<file path="config.mk">
export PLATFORM = asap7
export DESIGN_NAME = lcd_expr_writer
export DESIGN_NICKNAME = d
export VERILOG_FILES = /design/src/rtl/lcd_expr_pkg.sv /design/src/rtl/lcd_expr_rom.sv /design/src/rtl/lcd_expr_writer.sv
export SDC_FILE = /design/constraint.sdc
export NUM_CORES = 1
export LEC_CHECK = 0
export BUFFER_PORTS_ARGS = -buffer_cell BUFx2_ASAP7_75t_R
export CAP_MARGIN = 15
export CORE_ASPECT_RATIO = 1.75
export CORE_UTILIZATION = 50
export CORNER = BC
export DETAILED_ROUTE_END_ITERATION = 6
export PLACE_DENSITY = 0.74
export SLEW_MARGIN = 0
export SYNTH_ARGS = -nofsm -noshare
export SYNTH_HDL_FRONTEND = slang
export SYNTH_SLANG_ARGS = --single-unit
</file>
<file path="constraint.sdc">
# times in ps, capacitances in fF
create_clock -name iCLK -period 227 [get_ports iCLK]
set_input_delay 22.7 -clock iCLK [delete_from_list [all_inputs] [get_ports iCLK]]
set_output_delay 22.7 -clock iCLK [all_outputs]
set_load 5 [all_outputs]
</file>
<file path="src/rtl/lcd_expr_pkg.sv">
// Shared constants, state encoding and character helpers for the LCD expression writer.
// LCD_EXPR_CLEAR_EN adds a display clear ahead of every redraw.
package lcd_expr_pkg;

    localparam logic [7:0] FUNC_SET = 8'h38;
    localparam logic [7:0] DISP_ON  = 8'h0C;
    localparam logic [7:0] CLEAR    = 8'h01;
    localparam logic [7:0] ENTRY    = 8'h06;
    localparam logic [7:0] HOME_L1  = 8'h80;

    localparam logic [8:0] CH_EQ = 9'h13D;
    localparam logic [8:0] CH_QM = 9'h13F;

    localparam logic [8:0] OP_CH [4] = '{9'h12B, 9'h12D, 9'h12A, 9'h12F};

`ifdef LCD_EXPR_CLEAR_EN
    localparam int REDRAW_LEN = 8;
`else
    localparam int REDRAW_LEN = 7;
`endif

    typedef enum logic [1:0] {
        S_LOAD,
        S_WAIT,
        S_GAP,
        S_IDLE
    } state_t;

    typedef struct packed {
        logic [3:0] a;
        logic [3:0] b;
        logic [1:0] op;
        logic [3:0] hi;
        logic [3:0] lo;
    } snap_t;

    function automatic logic [8:0] digit_char(input logic [3:0] d);
        return (d < 4'd10) ? (9'h130 + {5'd0, d}) : CH_QM;
    endfunction

endpackage

</file>
<file path="src/rtl/lcd_expr_rom.sv">
// Combinational byte table: init commands or redraw bytes built from the snapshot.
// LCD_EXPR_CLEAR_EN shifts the redraw by one to send a clear first.
module lcd_expr_rom
    import lcd_expr_pkg::*;
(
    input  logic       init,
    input  logic [3:0] step,
    input  snap_t      snap,
    output logic [8:0] code
);

    logic [3:0] rd;

    always_comb begin
        code = '0;
        rd   = step;
`ifdef LCD_EXPR_CLEAR_EN
        rd   = step - 4'd1;
`endif
        if (init) begin
            case (step)
                4'd0:    code = {1'b0, FUNC_SET};
                4'd1:    code = {1'b0, DISP_ON};
                4'd2:    code = {1'b0, CLEAR};
                4'd3:    code = {1'b0, ENTRY};
                default: code = '0;
            endcase
        end else begin
            case (rd)
                4'd0:    code = {1'b0, HOME_L1};
                4'd1:    code = digit_char(snap.a);
                4'd2:    code = OP_CH[snap.op];
                4'd3:    code = digit_char(snap.b);
                4'd4:    code = CH_EQ;
                4'd5:    code = digit_char(snap.hi);
                4'd6:    code = digit_char(snap.lo);
                default: code = '0;
            endcase
`ifdef LCD_EXPR_CLEAR_EN
            if (step == 4'd0)
                code = {1'b0, CLEAR};
`endif
        end
    end

endmodule

</file>
<file path="src/rtl/lcd_expr_writer.sv">
// Drives an LCD byte controller: init commands at power-up, then "a op b = rr" redraws.
// Define LCD_EXPR_CLEAR_EN to clear the display before each redraw.
module lcd_expr_writer
    import lcd_expr_pkg::*;
#(
    parameter logic [17:0] DLY_CYCLES = 18'h3FFFE,
    parameter int          INIT_BYTES = 4
) (
    input  logic       iCLK,
    input  logic       iRST,
    input  logic [3:0] iA,
    input  logic [3:0] iB,
    input  logic [1:0] iOP,
    input  logic [3:0] iRES_HI,
    input  logic [3:0] iRES_LO,
    input  logic       iUpdate,
    output logic [7:0] oLCD_DATA,
    output logic       oLCD_RS,
    output logic       oLCD_Start,
    input  logic       iLCD_Done,
    output logic       oBusy,
    output logic       oReady
);

    localparam logic [17:0] GAP_LAST  = DLY_CYCLES - 18'd1;
    localparam logic [3:0]  INIT_LAST = 4'(INIT_BYTES - 1);
    localparam logic [3:0]  DRAW_LAST = 4'(REDRAW_LEN - 1);

    state_t      state;
    logic [3:0]  step;
    logic [17:0] cnt;
    logic        pending;
    snap_t       snap;
    logic [8:0]  code;
    logic [3:0]  last_step;

    lcd_expr_rom u_rom (
        .init (!oReady),
        .step (step),
        .snap (snap),
        .code (code)
    );

    assign last_step = oReady ? DRAW_LAST : INIT_LAST;
    assign oBusy     = (state != S_IDLE);

    always_ff @(posedge iCLK) begin
        if (iRST) begin
            state      <= S_LOAD;
            step       <= '0;
            cnt        <= '0;
            pending    <= 1'b0;
            snap       <= '0;
            oLCD_DATA  <= '0;
            oLCD_RS    <= 1'b0;
            oLCD_Start <= 1'b0;
            oReady     <= 1'b0;
        end else begin
            // requests outside IDLE collapse into a single pending redraw
            if (iUpdate && state != S_IDLE)
                pending <= 1'b1;
            case (state)
                S_LOAD: begin
                    oLCD_DATA  <= code[7:0];
                    oLCD_RS    <= code[8];
                    oLCD_Start <= 1'b1;
                    state      <= S_WAIT;
                end
                S_WAIT: begin
                    if (iLCD_Done) begin
                        oLCD_Start <= 1'b0;
                        cnt        <= '0;
                        state      <= S_GAP;
                    end
                end
                S_GAP: begin
                    if (cnt == GAP_LAST) begin
                        if (step == last_step) begin
                            step   <= '0;
                            oReady <= 1'b1;
                            state  <= S_IDLE;
                        end else begin
                            step  <= step + 4'd1;
                            state <= S_LOAD;
                        end
                    end else begin
                        cnt <= cnt + 18'd1;
                    end
                end
                S_IDLE: begin
                    if (iUpdate || pending) begin
                        pending <= 1'b0;
                        snap    <= '{a: iA, b: iB, op: iOP,
                                     hi: iRES_HI, lo: iRES_LO};
                        state   <= S_LOAD;
                    end
                end
                default: state <= S_LOAD;
            endcase
        end
    end

endmodule

</file>
Yosys cells after proc, flatten, opt, wreduce, memory -nomap -nowiden

Index checks and enable logic that the tools add are counted.

Register bits: 54

Reduce and logical (&&, ||, !) cells: 12
Add/sub/neg operators: 6
Multiplexer cells: 25
Order comparisons: 5
Eq/ne operators: 16
Bitwise gates (word level): 1

Operators with widths:

| kind                  | count |
|---|---|
| $mux 9                | 7 |
| $pmux 9 s7            | 1 |
| $add 9x4->9 const A   | 4 |
| $mux 18               | 2 |
| $pmux 18 s2           | 1 |
| $pmux 6 s4            | 1 |
| $add 18x1->18 const B | 1 |
| $bmux 9 s2            | 1 |
| $eq 18x18->1 const B  | 1 |
| $lt 4x4->1 const B    | 4 |
| $eq 4x3->1 const B    | 3 |
| $ne 2x2->1 const B    | 5 |
| $reduce_and 3->1      | 3 |
| $eq 4x2->1 const B    | 2 |
| $mux 2                | 4 |
| $pmux 2 s4            | 1 |
| $reduce_and 2->1      | 3 |
| $add 4x1->4 const B   | 1 |
| $eq 2x2->1 const B    | 2 |
| $eq 4x1->1 const B    | 1 |
| $eq 4x3->1            | 1 |
| $logic_not 4->1       | 1 |
| $mux 1                | 4 |
| $mux 4                | 1 |
| 9 further kinds       | 10 |

Longest topological paths before layout

Gate-level depths: netlist (run 1).

Word-level depth: 6
Depth in mapped cells: 8
Depth with buffers taken out: 5

By module

A second synthesis (run 1) with hierarchy kept.

Cells, all modules: 379
Area total of the unflattened synthesis: 44.673 um2

By module, submodules not included:

| module          | instances | cells an instance | area each (um2) |
|---|---|---|---|
| lcd_expr_writer | 1         | 303               | 37.602 |
| lcd_expr_rom    | 1         | 76                | 7.071 |

Least setup slack after synthesis (run 1)

Ideal clock, no wire load.

Path type: register to register
From: register cnt[4]
To: register step[1]
Path buffers: 2
Setup slack: -5.4 ps
Arrival time: 217.3 ps
Clock period less this slack: 232.4 ps
Cell stages (with the launch flop): 8
Data required time: 211.9 ps
Cells stage by stage: DFFHQNx1 OR5x1 OR4x1 BUFx6f OR5x1 BUFx6f OR4x1 OAI21x1

Longest elaborated chain between the ends: 2

RTL lines:

| what                       | RTL line              | text |
|---|---|---|
| from (decl)                | lcd_expr_writer.sv:31 | `logic [17:0] cnt;` |
| from (signal assigned)     | lcd_expr_writer.sv:87 | `cnt <= cnt + 18'd1;` |
| $eq 18x18->1               | lcd_expr_writer.sv:77 | `if (cnt == GAP_LAST) begin` |
| $reduce_and 2->1 (no line) | n/a                   |  |
| to (signal assigned)       | lcd_expr_writer.sv:83 | `step <= step + 4'd1;` |
| to (decl)                  | lcd_expr_writer.sv:30 | `logic [3:0] step;` |

No other way between the ends.
A chain may end at the register's enable or synchronous reset.

Final worst setup path (run 1)

From: register cnt[10]
To: register step[1]

Same word-level chain as after synthesis.

==> results of run 1 <==
[power groups by stage]
stage	clock network [mW]	logic [mW]	registers [mW]
2_1_floorplan	0	0.0703	0.386
3_3_place_gp	0	0.0888	0.388
3_5_place_dp	0	0.0893	0.388
4_1_cts	0.183	0.0964	0.374
5_1_grt	0.192	0.100	0.374
6_report	0.179	0.0963	0.374
[worst max path at each step]
stage	endpoint	slack [ps]	cells after the start
finish	step[1]	10	5
global route	step[1]	4	5
CTS	step[1]	10	5
detailed placement	step[1]	10	5
global placement	step[1]	12	5
floorplan	step[1]	-2	7
[per-stage QoR]
| step | hold slack (ps) | TNS, ps |
|---|---|---|
| floorplan | 30.1 | -2.20 |
| global placement | 42.4 | 0 |
| detailed placement | 43.1 | 0 |
| CTS | 0.823 | 0 |
| global route | 0.855 | 0 |
| finish | 2.60 | 0 |
[sequential cells by signal (all words and copies together) (netlist names)]
name        flops
cnt            18
oLCD_DATA       7
oLCD_RS         1
oLCD_Start      1
oReady          1
pending         1
snap           18
state           2
step            4
[per-layer routing]
layer | up-vias | GRT usage
M1 | 1306 | -
M2 | 1695 | 0.142
M3 | 139 | 0.205
M4 | 34 | 0.0165
M5 | 0 | 0.0360
M6 | 0 | 0
M7 | - | 0
[worst max-delay path, stage by stage (launching register included)]
cell      delay, ps
DFFHQNx1         45
OR5x1            44
OR2x2            25
OR5x1            53
OR4x1            34
OAI21x1           7
[cell type report]
| type | instances | area [µm²] |
|---|---|---|
| clock buffers | 8 | 0.729 |
| repair buffers | 74 | 5.79 |
| flip-flops and latches | 53 | 15.5 |
| multi-input cells | 232 | 24.2 |
| tie cells | 1 | 0.0437 |
| inverters | 28 | 1.22 |
| fillers | 477 | 34.6 |
| well taps | 90 | 2.62 |
[placed cells by master (no fill, tap or decap), types with 2 or more instances in the layout]
master,count
NOR3x1,5
OA21x2,20
AND2x2,16
BUFx2,54
BUFx3,22
AND5x1,2
DFFHQNx1,52
AND3x1,4
XNOR2x2,8
OR3x1,23
OR5x1,7
NAND2x1,33
OR4x1,15
OA211x2,35
NOR2x1,12
AOI21x1,6
AO21x1,17
OAI21x1,10
OR2x2,8
BUFx4,5
INVx1,28
[cell families (layout without fill, tap and decap cells)]
family,Yosys count,count (layout)
DFF,53,53
other,1,1
xor gates and xnor gates,10,10
and+or+nand+nor,128,128
AOI/OAI and AO/OA,94,94
buffers and inverters,54,110
==> impl_metrics.py, run 1 <==
metrics = {
    "pwr": {
        "p_sw_frac": 0.261,
        "pwr-share-clk": 0.276,
        "seqPwrFrac": 0.576,
        "powerDensity_nw_per_um2": 13000,
        "p_int_uw": 480,
        "p_switching_uw": 170,
        "combPwrFrac": 0.148,
        "vdd_drop_max_mv": 4.59,
        "p_leak_nw": 32.2,
        "total_power_uw": 649,
    },
    "yosys": {
        "synth.avg_cell_area_um2": 0.127,
        "syn-num-nets": 362,
        "syn_inst": 340,
        "synth_xor_area_frac": 0.0374,
        "synth_compound_area_frac": 0.241,
        "synth_ff_type": "DFFHQNx1",
        "netlist_area_um2": 43.2,
        "synth_most_common_cell": "DFFHQNx1",
        "yosys_register_bits": 53,
        "seq_area_frac_synth": 0.358,
        "synth_cell_types": 34,
        "async_reset_ff_frac": 0,
        "yosysWarnings": 1,
        "yosys.area_share.simple": 0.281,
        "synthTopCellsByArea": "DFFHQNx1 36%, OA211x2 9.4%, NAND2x1 6.7%",
        "synth_comb_area_leader": "simple AND/OR/NAND/NOR gates",
        "yosys-top-cells-count": "53 x DFFHQNx1, 35 x OA211x2, 33 x NAND2x1, 28 x INVx1, 23 x OR3x1",
        "synth_fa_ha_area_frac": 0,
        "yosysTopAreaCellShare": 0.358,
        "yosysTopAreaCell": "DFFHQNx1",
    },
    "worst_setup_path": {
        "critPathLaunchType": "flip-flop",
        "reg2reg_from": "cnt[10]",
        "cp_max_fo": 7,
        "critPathKind": "flip-flop to flip-flop",
        "rr_endpoint": "step[1]",
        "end_kind": "flip-flop",
        "critical_path_required_ps": 262,
        "worstPathArrival_ps": 252,
        "startpoint": "cnt[10]",
        "rr_worst_depth": 5,
        "r2r_slack_ps": 10,
    },
    "timing": {
        "rsz0062_at_grt": "false",
        "worst_pin_slew_ps": 69.0,
        "clock_skew_ps": 2.56,
        "maxSlewHeadroom": 0.784,
        "slew_viol_final": 0,
        "period_needed_ps": 217,
        "finalHoldViolCount": 0,
        "final.setup.worst_slack_ps": 10.4,
        "setup_viol": 0,
        "period_share": 0.954,
        "max_freq_mhz": 4620,
    },
    "global_route": {
        "grt.overflow.total": 0,
        "grt_use_total": 0.0841,
        "grt_pass1_wl_um": 1380,
        "grt_max_degree": 29,
        "grt_pass1_vias": 3166,
    },
    "cells_and_area": {
        "area_growth_pct": 15.9,
        "drive_gt1_frac": 0.439,
        "fin_nets": 417,
        "n_antenna_cell": 0,
        "final_cells": 486,
        "fin_util": 0.592,
        "final_cell_area_um2": 50.1,
    },
    "outcome": {
        "status": "completed",
    },
    "clock_tree": {
        "cts_root_buf": "BUFx4",
        "clockBufferDepth": 2,
        "cts_tree": "built",
        "path_clk_slew_ps": 20,
        "cts_made_buffers": 5,
        "clock_sinks": 53,
        "cts_setup_buffers": 0,
        "insertion_delay_ps": 44,
        "postCtsHoldBufs": 19,
        "cts_resized": 0,
        "ctsHtreeMaxLevel": 2,
    },
    "placed_design": {
        "hpwl_um": 645,
        "place.gp.congestion": 0.565,
        "port_buffers": 32,
        "placed_area_um2": 48.0,
        "dp_cells": 459,
        "preCtsSetupSlack_ps": 9.67,
    },
    "floorplanning": {
        "die_area_um2": 129,
        "die_w_um": 9.03,
        "dieHeight_um": 14.3,
        "core_area_um2": 84.6,
        "initial_core_util": 0.511,
        "ios": 34,
        "row_count": 45,
    },
    "min_path": {
        "hold_start": "iUpdate",
        "hp-class": "primary input to flip-flop",
        "hold_end": "pending",
        "whs_path_depth": 4,
    },
    "routing": {
        "drt_pass1_iterations": 4,
        "final_antenna_net_count": 0,
        "dr_wl_m4_um": 50,
        "avgRoutedWirePerCell_um": 1.72,
        "drt-total-wl_um": 838,
        "wl_m2_um": 253,
        "avgViaCountPerCell": 6.53,
        "dr_wl_m3_um": 496,
        "routed.top_layer": "M5",
        "vias": 3174,
        "drtIter0Drc": 54,
        "drc": 0,
    },
    "job": {
        "maxCapViolations": 0,
    },
}
Note: power is estimated with default switching activity, not from simulation.
==> run 2, diff against run 1 <==
--- a/config.mk
+++ b/config.mk
@@ -11,7 +11,7 @@
 export CORE_UTILIZATION = 50
 export CORNER = BC
 export DETAILED_ROUTE_END_ITERATION = 6
-export PLACE_DENSITY = 0.74
+export PLACE_DENSITY = 0.71
 export SLEW_MARGIN = 0
 export SYNTH_ARGS = -nofsm -noshare
 export SYNTH_HDL_FRONTEND = slang
==> constraint.sdc (replaced) <==
# times in ps, capacitances in fF
create_clock -name iCLK -period 240 [get_ports iCLK]
set_input_delay 24 -clock iCLK [delete_from_list [all_inputs] [get_ports iCLK]]
set_output_delay 24 -clock iCLK [all_outputs]
set_load 5 [all_outputs]
==> run 2 against run 1 <==
Global-route usage down 0.12 points. Fmax down 4.5%. Clock skew increased by 0.28 ps. Largest power group unchanged. Worst hold slack improved by 1.2 ps. Critical path depth stayed put. Via count fell by 1.3%. Sequential share of layout area is 0.33 points higher. Combinational power is 7.4% lower.
==> impl_metrics.py, run 2 (same netlist as run 1, synthesis figures left out) <==
metrics = {
    "global_route": {
        "grt_pass1_wl_um": 1360,
        "grt_pass1_vias": 3069,
        "grt.overflow.total": 0,
        "top_usage_layer": "M3",
        "m3_usage": 0.188,
        "grtUsagem2": 0.152,
        "grt_use_total": 0.0829,
        "m4_usage": 0.0171,
        "grt_max_degree": 24,
    },
    "clock_tree": {
        "cts_setup_buffers": 0,
        "cts_tree": "built",
        "cts_root_buf": "BUFx4",
        "path_clk_slew_ps": 21,
        "postCtsHoldBufs": 19,
        "clockBufferDepth": 2,
        "insertion_delay_ps": 44,
        "cts_resized": 0,
        "cts_made_buffers": 5,
        "ctsHtreeMaxLevel": 2,
        "clock_sinks": 53,
    },
    "cells_and_area": {
        "drive_gt1_frac": 0.427,
        "reg_top3": "cnt: 18 flops, snap: 18 flops, oLCD_DATA: 7 flops",
        "area_growth_pct": 14.5,
        "most-common-layout-cells": "53 x DFFHQNx1, 52 x BUFx2, 35 x OA211x2, 33 x NAND2x1, 28 x INVx1",
        "layout_commonest_cell": "DFFHQNx1",
        "n_antenna_cell": 0,
        "fin_nets": 411,
    },
    "timing": {
        "period_needed_ps": 227,
        "maxSlewHeadroom": 0.735,
        "worst_pin_slew_ps": 85.0,
        "finalHoldViolCount": 0,
        "clock_skew_ps": 2.84,
        "rsz0062_at_grt": "false",
        "final.setup.worst_slack_ps": 13.2,
        "period_share": 0.945,
        "setup_tns_ps": 0,
        "slew_viol_final": 0,
        "max_freq_mhz": 4410,
        "holdWs_ps": 3.75,
        "setup_viol": 0,
    },
    "placed_design": {
        "port_buffers": 32,
        "place.gp.congestion": 0.564,
        "preCtsSetupSlack_ps": 15.3,
        "hpwl_um": 629,
    },
    "routing": {
        "drtIter0Drc": 39,
        "dr_wl_m4_um": 44,
        "drt_pass1_iterations": 3,
        "final_antenna_net_count": 0,
        "avgViaCountPerCell": 6.54,
        "avgRoutedWirePerCell_um": 1.75,
        "dr_wl_m3_um": 470,
        "drt-total-wl_um": 836,
        "wl_m2_um": 279,
        "vias": 3134,
        "drc": 0,
    },
    "pwr": {
        "p_int_uw": 452,
        "powerDensity_nw_per_um2": 12400,
        "seqPwrFrac": 0.580,
        "p_sw_frac": 0.261,
        "total_power_uw": 612,
        "p_leak_nw": 31.3,
        "combPwrFrac": 0.146,
        "vdd_drop_max_mv": 3.16,
        "pwr-share-clk": 0.275,
        "p_switching_uw": 160,
    },
    "worst_setup_path": {
        "end_kind": "flip-flop",
        "critPathLaunchType": "flip-flop",
        "critPathKind": "flip-flop to flip-flop",
        "worstPathArrival_ps": 262,
        "critical_path_required_ps": 275,
        "cp_max_fo": 7,
    },
    "outcome": {
        "status": "completed",
    },
    "floorplanning": {
        "initial_core_util": 0.511,
        "die_w_um": 9.03,
        "ios": 34,
        "row_count": 45,
        "core_area_um2": 84.6,
        "dieHeight_um": 14.3,
        "die_area_um2": 129,
    },
    "job": {
        "maxCapViolations": 0,
    },
    "min_path": {
        "hp-class": "primary input to flip-flop",
    },
}
## run 2: power groups by stage
stage	sequential (mW)	clock [mW]	combinational, mW
6_report	0.355	0.168	0.0892
5_1_grt	0.356	0.179	0.0934
4_1_cts	0.355	0.172	0.0894
3_5_place_dp	0.368	0	0.0825
3_3_place_gp	0.368	0	0.0821
2_1_floorplan	0.365	0	0.0664
## run 2: critical path, cell delays in order (launching register included)
cell      delay [ps]
DFFHQNx1          47
OR5x1             44
OR4x1             32
OR5x1             53
OR4x1             34
OAI21x1            7
## run 2: worst paths after layout
path / slack [ps] / end / startpoint / cells past startpoint
min reg2reg: 44 / oLCD_DATA[1] / oLCD_DATA[1] / 1
max reg2reg: 13 / step[1] / cnt[7] / 5
max: 13 / step[1] / cnt[7] / 5
min: 4 / pending / iUpdate / 4
## run 2: stage by stage
step,util,instances,cell area (µm²)
2_1_floorplan,-,340,43.2
6_report,0.585,479,49.5
3_3_place_gp,0.560,453,47.4
3_5_place_dp,0.560,453,47.4
4_1_cts,0.585,479,49.5
5_1_grt,0.585,479,49.5
## run 2: final cells by class
class                      count  area [µm²]
clock buffer                   7       0.700
multi-input combinational    232        24.2
tie                            1      0.0437
inverter                      28        1.22
tap                           90        2.62
timing repair buffer          68        5.26
sequential                    53        15.5
fill                         490        35.1
## run 2: layer usage
metal  vias up  share of wire
M7           -              0
M6           0              0
M5           0          0.049
M4          35          0.053
M3         135           0.56
M2        1670           0.33
M1        1294              -
==> run 3, diff against run 2 <==
--- a/config.mk
+++ b/config.mk
@@ -12,6 +12,7 @@
 export CORNER = BC
 export DETAILED_ROUTE_END_ITERATION = 6
 export PLACE_DENSITY = 0.71
+export RECOVER_POWER = 25
 export SLEW_MARGIN = 0
 export SYNTH_ARGS = -nofsm -noshare
 export SYNTH_HDL_FRONTEND = slang
==> run 3 against run 2 <==
Global-route usage unchanged. Register-to-register slack about the same. Combinational power about the same. Sequential power about the same. Worst setup slack improved by 0.12 ps. Clock skew increased by 0.096 ps. Largest cell class unchanged. Worst hold slack got worse by 0.12 ps. Die area unchanged. Sequential cell count unchanged. Utilization about the same. Sequential share of layout area about the same.
==> impl_metrics.py, run 3 (same netlist as run 1, synthesis figures left out) <==
metrics = {
    "outcome": {
        "status": "completed",
    },
    "clock_tree": {
        "path_clk_slew_ps": 21,
        "cts_tree": "built",
        "cts_root_buf": "BUFx4",
        "cts_setup_buffers": 0,
        "ctsHtreeMaxLevel": 2,
        "cts_resized": 0,
        "clock_sinks": 53,
        "postCtsHoldBufs": 19,
        "insertion_delay_ps": 44,
        "clockBufferDepth": 2,
        "cts_made_buffers": 5,
    },
    "global_route": {
        "grt_pass1_vias": 3069,
        "grt.overflow.total": 0,
        "grt_use_total": 0.0829,
        "grt_max_degree": 24,
        "grt_pass1_wl_um": 1360,
    },
    "cells_and_area": {
        "area_growth_pct": 14.5,
        "n_antenna_cell": 0,
        "fin_nets": 411,
        "reg_top3": "cnt: 18 flops, snap: 18 flops, oLCD_DATA: 7 flops",
        "most-common-layout-cells": "53 x BUFx2, 53 x DFFHQNx1, 35 x OA211x2, 33 x NAND2x1, 28 x INVx1",
        "drive_gt1_frac": 0.427,
    },
    "pwr": {
        "vdd_drop_max_mv": 3.18,
        "powerDensity_nw_per_um2": 12400,
        "total_power_uw": 612,
        "p_leak_nw": 31.2,
    },
    "floorplanning": {
        "initial_core_util": 0.511,
        "ios": 34,
        "core_area_um2": 84.6,
        "die_w_um": 9.03,
        "row_count": 45,
        "die_area_um2": 129,
        "dieHeight_um": 14.3,
    },
    "worst_setup_path": {
        "cp_max_fo": 7,
        "critPathLaunchType": "flip-flop",
        "critical_path_required_ps": 275,
        "end_kind": "flip-flop",
        "critPathKind": "flip-flop to flip-flop",
        "r2r_slack_ps": 13,
        "rr_worst_depth": 5,
        "worstPathArrival_ps": 261,
    },
    "timing": {
        "slew_viol_final": 0,
        "worst_pin_slew_ps": 85.0,
        "finalHoldViolCount": 0,
        "rsz0062_at_grt": "false",
        "setup_tns_ps": 0,
        "maxSlewHeadroom": 0.735,
        "period_share": 0.944,
        "setup_viol": 0,
        "max_freq_mhz": 4410,
        "period_needed_ps": 227,
        "clock_skew_ps": 2.94,
    },
    "routing": {
        "drtIter0Drc": 37,
        "avgRoutedWirePerCell_um": 1.74,
        "wl_m2_um": 278,
        "avgViaCountPerCell": 6.50,
        "dr_wl_m3_um": 466,
        "drc": 0,
        "vias": 3115,
        "final_antenna_net_count": 0,
        "dr_wl_m4_um": 45,
        "drt_pass1_iterations": 3,
        "drt-total-wl_um": 833,
    },
    "job": {
        "maxCapViolations": 0,
    },
    "placed_design": {
        "port_buffers": 32,
        "place.gp.congestion": 0.564,
        "hpwl_um": 629,
    },
    "min_path": {
        "whs_path_depth": 4,
        "hp-class": "primary input to flip-flop",
    },
}
-- run 3: cell count changes in the layout (fill, tap and decap cells not counted) --
| cell | delta |
|---|---|
| BUFx3 | -1 |
| BUFx2 | +1 |
-- run 3: layout make-up --
| cell class | count | area, µm² |
|---|---|---|
| Tap cell | 90 | 2.62 |
| Inverter | 28 | 1.22 |
| Multi-Input combinational cell | 232 | 24.2 |
| Clock buffer | 7 | 0.700 |
| Tie cell | 1 | 0.0437 |
| Fill cell | 491 | 35.1 |
| Timing Repair Buffer | 68 | 5.25 |
| Sequential cell | 53 | 15.5 |
-- run 3: power breakdown --
| part | switching [mW] | total, mW | internal [mW] |
|---|---|---|---|
| clock | 0.102 | 0.168 | 0.0658 |
| combinational | 0.0471 | 0.0891 | 0.0420 |
| sequential | 0.0104 | 0.355 | 0.344 |
| total | 0.160 | 0.612 | 0.452 |
-- run 3: through the flow --
| stage | worst slack [ps] | hold WS (ps) | instances | instance area [µm²] | util |
|---|---|---|---|---|---|
| 2_1_floorplan | 7.60 | 31.4 | 340 | 43.2 | - |
| 3_3_place_gp | 17.7 | 42.6 | 453 | 47.4 | 0.560 |
| 3_5_place_dp | 15.3 | 44.2 | 453 | 47.4 | 0.560 |
| 4_1_cts | 14.1 | 2.30 | 479 | 49.5 | 0.585 |
| 5_1_grt | 8.18 | 2.07 | 479 | 49.5 | 0.585 |
| 6_report | 13.3 | 3.63 | 479 | 49.5 | 0.585 |
-- run 3: worst max-delay path: stages (launching register included) --
cell,delay (ps)
DFFHQNx1,47
OR5x1,44
OR4x1,32
OR5x1,53
OR4x1,34
OAI21x1,7
-- run 3: final timing paths --
kind | start | to
worst min register to register | oLCD_DATA[1] | oLCD_DATA[1]
worst max register to register | cnt[7] | step[1]
worst min-delay path | iUpdate | pending
worst max-delay path | cnt[7] | step[1]
-- run 3: routing by layer --
layer	GRT usage	part of all wire
M3	0.188	0.56
M5	0.0395	0.049
M7	0	0
M4	0.0171	0.054
M2	0.152	0.33
M6	0	0
